## src/rtl/led_pkg.sv

```systemverilog
// Shared encodings for the LED scanner: run modes, scan direction and the
// channel-index width helper.
package led_pkg;

  localparam logic [1:0] MODE_WRAP   = 2'd0;
  localparam logic [1:0] MODE_BOUNCE = 2'd1;
  localparam logic [1:0] MODE_ALL    = 2'd2;
  localparam logic [1:0] MODE_HOLD   = 2'd3;

  typedef enum logic {
    DIR_UP   = 1'b0,
    DIR_DOWN = 1'b1
  } dir_e;

  function automatic int idx_width(input int n);
    return (n > 1) ? $clog2(n) : 1;
  endfunction

endpackage

```

## src/rtl/led_scan_pwm_if.sv

```systemverilog
// Pin-level bundle of the LED scanner: run controls in, LED drive and status out.
interface led_scan_pwm_if
  import led_pkg::*;
#(
  parameter int NOUT  = 56,
  parameter int PWM_W = 4
);
  localparam int CW = idx_width(NOUT);

  logic             enable;
  logic [1:0]       mode;
  logic [NOUT-1:0]  out;
  logic [CW-1:0]    chan_idx;
  logic [PWM_W-1:0] level;
  logic             cycle_done;

  modport master (output enable, mode, input out, chan_idx, level, cycle_done);
  modport slave  (input enable, mode, output out, chan_idx, level, cycle_done);

endinterface

```

## src/rtl/led_sd_pwm.sv

```systemverilog
// First-order sigma-delta modulator: the carry out of a W-bit accumulator
// gives a pulse density of level / 2^W.
module led_sd_pwm #(
  parameter int W = 4
) (
  input  logic         clk,
  input  logic         rst_n,
  input  logic [W-1:0] level,
  output logic         pwm
);

  logic [W:0] acc_q, acc_d;

  assign acc_d = {1'b0, acc_q[W-1:0]} + {1'b0, level};
  assign pwm   = acc_q[W];

  always_ff @(posedge clk or negedge rst_n) begin
    if (!rst_n) acc_q <= '0;
    else        acc_q <= acc_d;
  end

endmodule

```

## src/rtl/led_scan_pwm.sv

```systemverilog
// LED chaser/breather: prescaled triangle ramp, sigma-delta dimming and a
// channel scanner. Define LED_SCAN_TRAIL_EN for a half-brightness trailing LED.
//
// dir_q    | meaning
// DIR_UP   | scan index moves towards NOUT-1
// DIR_DOWN | scan index moves towards 0 (BOUNCE only)
module led_scan_pwm
  import led_pkg::*;
#(
  parameter int NOUT    = 56,
  parameter int PWM_W   = 4,
  parameter int PRESC_W = 20
) (
  input  logic          clk,
  input  logic          rst_n,
  led_scan_pwm_if.slave led
);

  localparam int CW = idx_width(NOUT);
  localparam logic [CW-1:0] IDX_LAST = CW'(NOUT - 1);
  localparam logic [CW-1:0] IDX_PREV = CW'((NOUT > 1) ? NOUT - 2 : 0);

  logic [PRESC_W-1:0] presc_q, presc_d;
  logic [PWM_W:0]     phase_q, phase_d;
  logic [CW-1:0]      idx_q, idx_d;
  dir_e               dir_q, dir_d;
  logic [NOUT-1:0]    out_q, out_d;
  logic               cdone_q, cdone_d;

  logic               tick, hold_mode, advance, pwm_main;
  logic [PWM_W-1:0]   level_w;

  assign tick      = led.enable && (presc_q == '1);
  assign hold_mode = (led.mode == MODE_HOLD);
  assign advance   = tick && !hold_mode && (phase_q == '1);
  assign level_w   = phase_q[PWM_W] ? ~phase_q[PWM_W-1:0] : phase_q[PWM_W-1:0];

  led_sd_pwm #(.W(PWM_W)) u_main (.clk(clk), .rst_n(rst_n), .level(level_w), .pwm(pwm_main));

  always_comb begin : ramp_next
    presc_d = presc_q;
    phase_d = phase_q;
    if (led.enable) presc_d = presc_q + PRESC_W'(1);
    if (tick && !hold_mode) phase_d = phase_q + (PWM_W+1)'(1);
  end

  always_comb begin : scan_next
    idx_d   = idx_q;
    dir_d   = dir_q;
    cdone_d = 1'b0;
    if (advance) begin
      case (led.mode)
        MODE_WRAP: begin
          dir_d = DIR_UP;
          if (idx_q >= IDX_LAST) begin
            idx_d   = '0;
            cdone_d = 1'b1;
          end else begin
            idx_d = idx_q + CW'(1);
          end
        end
        MODE_BOUNCE: begin
          if (NOUT == 1) begin
            idx_d = '0;
          end else if (dir_q == DIR_UP) begin
            if (idx_q >= IDX_LAST) begin
              dir_d = DIR_DOWN;
              idx_d = IDX_PREV;
            end else begin
              idx_d = idx_q + CW'(1);
            end
          end else begin
            if (idx_q == '0) begin
              dir_d = DIR_UP;
              idx_d = CW'(1);
            end else begin
              idx_d = idx_q - CW'(1);
            end
          end
          cdone_d = (idx_d == '0);
        end
        MODE_ALL: cdone_d = 1'b1;
        default: ;
      endcase
    end
  end

`ifdef LED_SCAN_TRAIL_EN
  logic          pwm_trail, trail_on;
  logic [CW-1:0] trail_idx;

  led_sd_pwm #(.W(PWM_W)) u_trail (.clk(clk), .rst_n(rst_n), .level(level_w >> 1), .pwm(pwm_trail));

  // Trail sits on the channel the scan just left; at the bounce ends it clamps.
  always_comb begin : trail_pick
    trail_idx = idx_q;
    if (led.mode == MODE_WRAP)   trail_idx = (idx_q == '0) ? IDX_LAST : idx_q - CW'(1);
    else if (dir_q == DIR_UP)    trail_idx = (idx_q == '0) ? idx_q : idx_q - CW'(1);
    else                         trail_idx = (idx_q >= IDX_LAST) ? idx_q : idx_q + CW'(1);
  end

  assign trail_on = (NOUT > 1) && ((led.mode == MODE_WRAP) || (led.mode == MODE_BOUNCE));
`endif

  always_comb begin : pin_next
    out_d = '0;
    for (int i = 0; i < NOUT; i++) begin
      if ((led.mode == MODE_ALL) || (idx_q == CW'(i))) out_d[i] = pwm_main;
`ifdef LED_SCAN_TRAIL_EN
      if (trail_on && (trail_idx == CW'(i))) out_d[i] = out_d[i] | pwm_trail;
`endif
    end
    if (!led.enable) out_d = '0;
  end

  always_ff @(posedge clk or negedge rst_n) begin
    if (!rst_n) begin
      presc_q <= '0;
      phase_q <= '0;
      idx_q   <= '0;
      dir_q   <= DIR_UP;
      out_q   <= '0;
      cdone_q <= 1'b0;
    end else begin
      presc_q <= presc_d;
      phase_q <= phase_d;
      idx_q   <= idx_d;
      dir_q   <= dir_d;
      out_q   <= out_d;
      cdone_q <= cdone_d;
    end
  end

  assign led.out        = out_q;
  assign led.chan_idx   = idx_q;
  assign led.level      = level_w;
  assign led.cycle_done = cdone_q;

endmodule

```

## src/flat_wrapper.sv

```systemverilog
// flat-port wrapper written by rule: the top's interface ports become plain ports
module led_scan_pwm_flat import led_pkg::*;
#(
  parameter int NOUT    = 56,
  parameter int PWM_W   = 4,
  parameter int PRESC_W = 20
)
  (clk, rst_n, led_enable, led_mode, led_out, led_chan_idx, led_level, led_cycle_done);
  led_scan_pwm_if #(.NOUT(NOUT), .PWM_W(PWM_W)) led_i ();
  input  logic clk;
  input  logic rst_n;
  input wire logic [$bits(led_i.enable)-1:0] led_enable;
  input wire logic [$bits(led_i.mode)-1:0] led_mode;
  output wire logic [$bits(led_i.out)-1:0] led_out;
  output wire logic [$bits(led_i.chan_idx)-1:0] led_chan_idx;
  output wire logic [$bits(led_i.level)-1:0] led_level;
  output wire logic [$bits(led_i.cycle_done)-1:0] led_cycle_done;
  assign led_i.enable = led_enable;
  assign led_i.mode = led_mode;
  assign led_out = led_i.out;
  assign led_chan_idx = led_i.chan_idx;
  assign led_level = led_i.level;
  assign led_cycle_done = led_i.cycle_done;
  led_scan_pwm #(.NOUT(NOUT), .PWM_W(PWM_W), .PRESC_W(PRESC_W)) u_core (.clk(clk), .rst_n(rst_n), .led(led_i));
endmodule
```

## config.mk

```make
export PLATFORM = ihp-sg13g2
export DESIGN_NAME = led_scan_pwm_flat
export DESIGN_NICKNAME = d
export VERILOG_FILES = /design/src/rtl/led_pkg.sv /design/src/rtl/led_scan_pwm_if.sv /design/src/rtl/led_sd_pwm.sv /design/src/rtl/led_scan_pwm.sv /design/src/flat_wrapper.sv
export SDC_FILE = /design/constraint.sdc
export NUM_CORES = 1
export LEC_CHECK = 0
export ABC_AREA = 1
export ABC_CLOCK_PERIOD_IN_PS = 3000
export BUFFER_PORTS_ARGS = -buffer_cell sg13g2_buf_2
export CORE_ASPECT_RATIO = 1.1
export CORE_MARGIN = 20
export CORE_UTILIZATION = 45
export DETAILED_ROUTE_END_ITERATION = 8
export GPL_ROUTABILITY_DRIVEN = 0
export GPL_TIMING_DRIVEN = 0
export HOLD_SLACK_MARGIN = 0.06
export PLACE_DENSITY_LB_ADDON = 0.15
export SLEW_MARGIN = 15
export SYNTH_ARGS = -nofsm -noshare
export SYNTH_HDL_FRONTEND = slang
export SYNTH_SLANG_ARGS = --single-unit
```

## constraint.sdc

```tcl
create_clock -name clk -period 3 [get_ports clk]
set_input_delay 0.9 -clock clk [delete_from_list [all_inputs] [get_ports clk]]
set_output_delay 0.9 -clock clk [all_outputs]
set_load 0.01 [all_outputs]
```

==> impl_summary.txt <==
----------------------------------------------------
[Die]
  Die Area ... 29200 µm²
  Core area ... 16400 µm²
  Floorplan row count ... 35
  Vertical die dimension ... 177 µm
  Tap cells ... 0
  Die boundary width ... 165 µm
  Initial core utilization ... 46.9%
  Top-Level Pins ... 72

[Synth]
  Sequential fraction of the synthesis area ... 59.7%
  Cell variety after synth ... 25
  Cells after synthesis ... 443
  Number of synthesized register bits ... 94
  Mapped Area ... 7710 µm²
  Number of warnings reported in the yosys synthesis log ... 1
  Average footprint of a synthesized cell ... ~17 µm²
  Number of nets in the synthesized netlist ... 448

[Power]
  Peak VDD IR ... 4.08 mV
  Power per Cell Area ... roughly 280 nW/µm²
  P_leak ... 503 nW
  Power Total ... 2.56 mW

[Clock tree]
  CTS hold repair buffers ... 0
  Clock Pin Slew Worst Setup and Hold Paths ... 0.04 ns
  Post-CTS repair timing setup buffer count ... 0
  Number of buffers inserted during clock tree synthesis ... 17
  H-tree levels ... 4
  Library cell used as clock root buffer ... buf_4
  Insertion delay of the later-clocked pin in the worst-skew pair ... between 0.3 and 0.4 ns
  Clock tree from TritonCTS ... done
  CTS-repair resized insts ... 0
  Total clock sinks ... 94
  Buffer depth of the longest clock path ... 2

[Critical path]
  CP max FO ... 8
  Crit path required time ... 3.22 ns
  Worst Setup End Kind ... flop
  Data arrival time at the worst-slack endpoint ... approximately 2.3 ns
  Startpoint of the lowest-slack register-to-register path ... u_core.presc_q[0]
  Slack of the worst reg-to-reg path ... 0.95 ns
  CP max-delay cell ... dfrbpq_1
  Cells traversed along the worst timing path ... nand2_1 > nor3_2 > nand4_1 > nor3_2 > nand4_1 > nor3_2 > nand4_1 > nor3_2 > buf_8 > buf_1 > nand4_1 > nand2_1
  Capture point of the critical path ... u_core.led.chan_idx[3]
  Critical path startpoint ... u_core.presc_q[0]
  Maximum single-stage delay on the critical path ... 0.22 ns
  Crit path launch type ... flop
  Crit Path Class ... flop to flop
  Reg2Reg Capture Point ... u_core.led.chan_idx[3]
  Path depth of the worst reg2reg path ... 12

[Run]
  Max Cap Violations ... 0

[Global route]
  Number of global-route vias before repair ... 3523
  Largest net degree at the start of global routing ... 17
  All-Layer GR Usage ... 6.97%
  First-pass GRT wire length ... 22800 µm
  Antenna violations before repair ... 0
  Overflow left after global routing ... 0

[Worst hold path]
  Launch point of the worst hold path ... u_core.presc_q[19]
  Worst hold path cell count ... 1
  Hold Crit Class ... flop to flop

[STA]
  Setup TNS Final ... 0 ns
  Hold violation count in the final report ... 0
  Worst Clk Skew ... 0.00391 ns
  Top achievable clock speed ... 488 MHz
  Tightest Pin Transition ... 0.423 ns
  RSZ-0062 raised after global routing ... false
  Final period demand of the worst path ... 2.05 ns
  Pins over their fanout limit ... 1
  Final critical-path share of the clock period ... just under 70%
  Final count of pins violating max slew ... 0
  Max-slew headroom at the worst pin ... around 83%
  Final setup vio count ... 0
  Worst hold slack after final layout ... 0.283 ns

[Finish]
  Number of nets in the layout ... 575
  Area taken by flip-flops and latches ... 4600 µm²
  Syn-to-layout area delta ... 17.1%
  Multi-input logic area ... 2740 µm²
  Proportion of layout cells with a drive suffix above 1 ... 17.4%
  Commonest non-fill, non-tap cell in the layout ... dfrbpq_1
  Antenna Cells ... 0
  Post-layout instance count excluding filler cells ... 570
  Commonest cells after routing, fill and taps aside ... dfrbpq_1 (94), nand2_1 (90), buf_2 (72)
  Number of filler instances in the final layout ... 929
  Utilization after layout ... 54.9%

[Detailed routing]
  Metal3 Wirelength ... 6650 µm
  DRC violation count after routing ... 0
  Detailed router's first-iteration violation count ... 244
  Detail Route Metal4 WL ... 557 µm
  WL final ... 14800 µm
  Via density per instance ... approximately 6.1
  Total number of vias ... 3481
  Final antenna-violating net count ... 0
  First drt pass iteration count ... 5
  Metal2 Routed Length ... approximately 7600 µm
  Mean routed wirelength per cell ... approximately 26 µm

[Place]
  Total half-perimeter wirelength after legalization and detailed placement ... 11400 µm
  Placed cells ... 551
  Count of port buffers added during placement ... 71

[Run status]
  Result of the run ... complete, but fails checks
  Violated checks ... max-fanout violations

----------------------------------------------------
-- cell families after synthesis --
family,after synthesis,share of synthesized area [%]
DFF,94,59.7
and+or+nand+nor,178,19.2
xor gates and xnor gates,38,7.15
buffers and inverters,57,4.75
AOI/OAI and AO/OA,76,9.18
-- Yosys cell counts --
cell type	number	area (µm²)
nor2b_1	1	9.07
nand2_1	90	653
a221oi_1	2	29.0
buf_1	19	138
nand3b_1	2	25.4
nor3_2	7	114
and3_1	1	12.7
nand2_2	1	10.9
nor4_1	1	10.9
nand2b_1	1	9.07
inv_1	36	196
nand3_1	16	145
a21oi_1	67	608
nor3_1	3	27.2
buf_2	1	9.07
nand4_1	14	152
xnor2_1	25	363
o21ai_1	5	45.4
and2_1	4	36.3
a21o_1	2	25.4
nor2_1	36	261
nor2b_2	1	12.7
dfrbpq_1	94	4600
xor2_1	13	189
buf_8	1	23.6
-- cell type report --
cell class | count | area share, %
clock buffer | 17 | 4.34
inverter | 36 | 2.17
timing repair buffer | 108 | 10.1
sequential | 94 | 51.0
multi-input combinational | 292 | 30.4
clock inverter | 2 | 0.121
buffer | 21 | 1.89
-- power breakdown --
part | internal, mW | switching [mW] | total, mW
logic | 0.0334 | 0.0533 | 0.0867
clock network | 0.404 | 0.291 | 0.695
registers | 1.75 | 0.0258 | 1.78
total | 2.19 | 0.370 | 2.56
-- sequential cells by signal (all words and copies together) (netlist names) --
name                   flops
u_core.u_main.acc_q        5
u_core.led.out            56
u_core.dir_q               1
u_core.led.cycle_done      1
u_core.presc_q            20
u_core.phase_q             5
u_core.led.chan_idx        6
-- stage by stage --
stage / setup slack (ns) / cell area (µm²)
finish: 0.951 / 9030
global placement: 0.707 / 8360
global route: 0.695 / 9030
detailed placement: 0.759 / 8620
CTS: 0.945 / 9030
floorplan: 1.37 / 7710
-- routing by layer --
metal / global-route usage [%] / vias up / part of all wire, %
Metal1: - / 1777 / -
Metal4: 0 / 2 / 3.8
Metal5: 0 / - / 0.074
Metal2: 17.5 / 1608 / 51
Metal3: 11.1 / 94 / 45
-- critical path, delay by kind of cell, from the launching register on --
family                 cells  cell delay (ns)
buffers and inverters      2             0.31
flip-flops                 1             0.22
AND/OR/NAND/NOR           10             1.41
-- how the worst min path moves through the flow --
stage / slack [ns] / to
2_1_floorplan: 0.25 / u_core.u_main.acc_q[0]
3_3_place_gp: 0.27 / u_core.u_main.acc_q[0]
6_report: 0.28 / u_core.presc_q[19]
4_1_cts: 0.29 / u_core.presc_q[19]
5_1_grt: 0.30 / u_core.presc_q[19]
3_5_place_dp: 0.28 / u_core.presc_q[19]
Power figures use the tool's default switching activity.
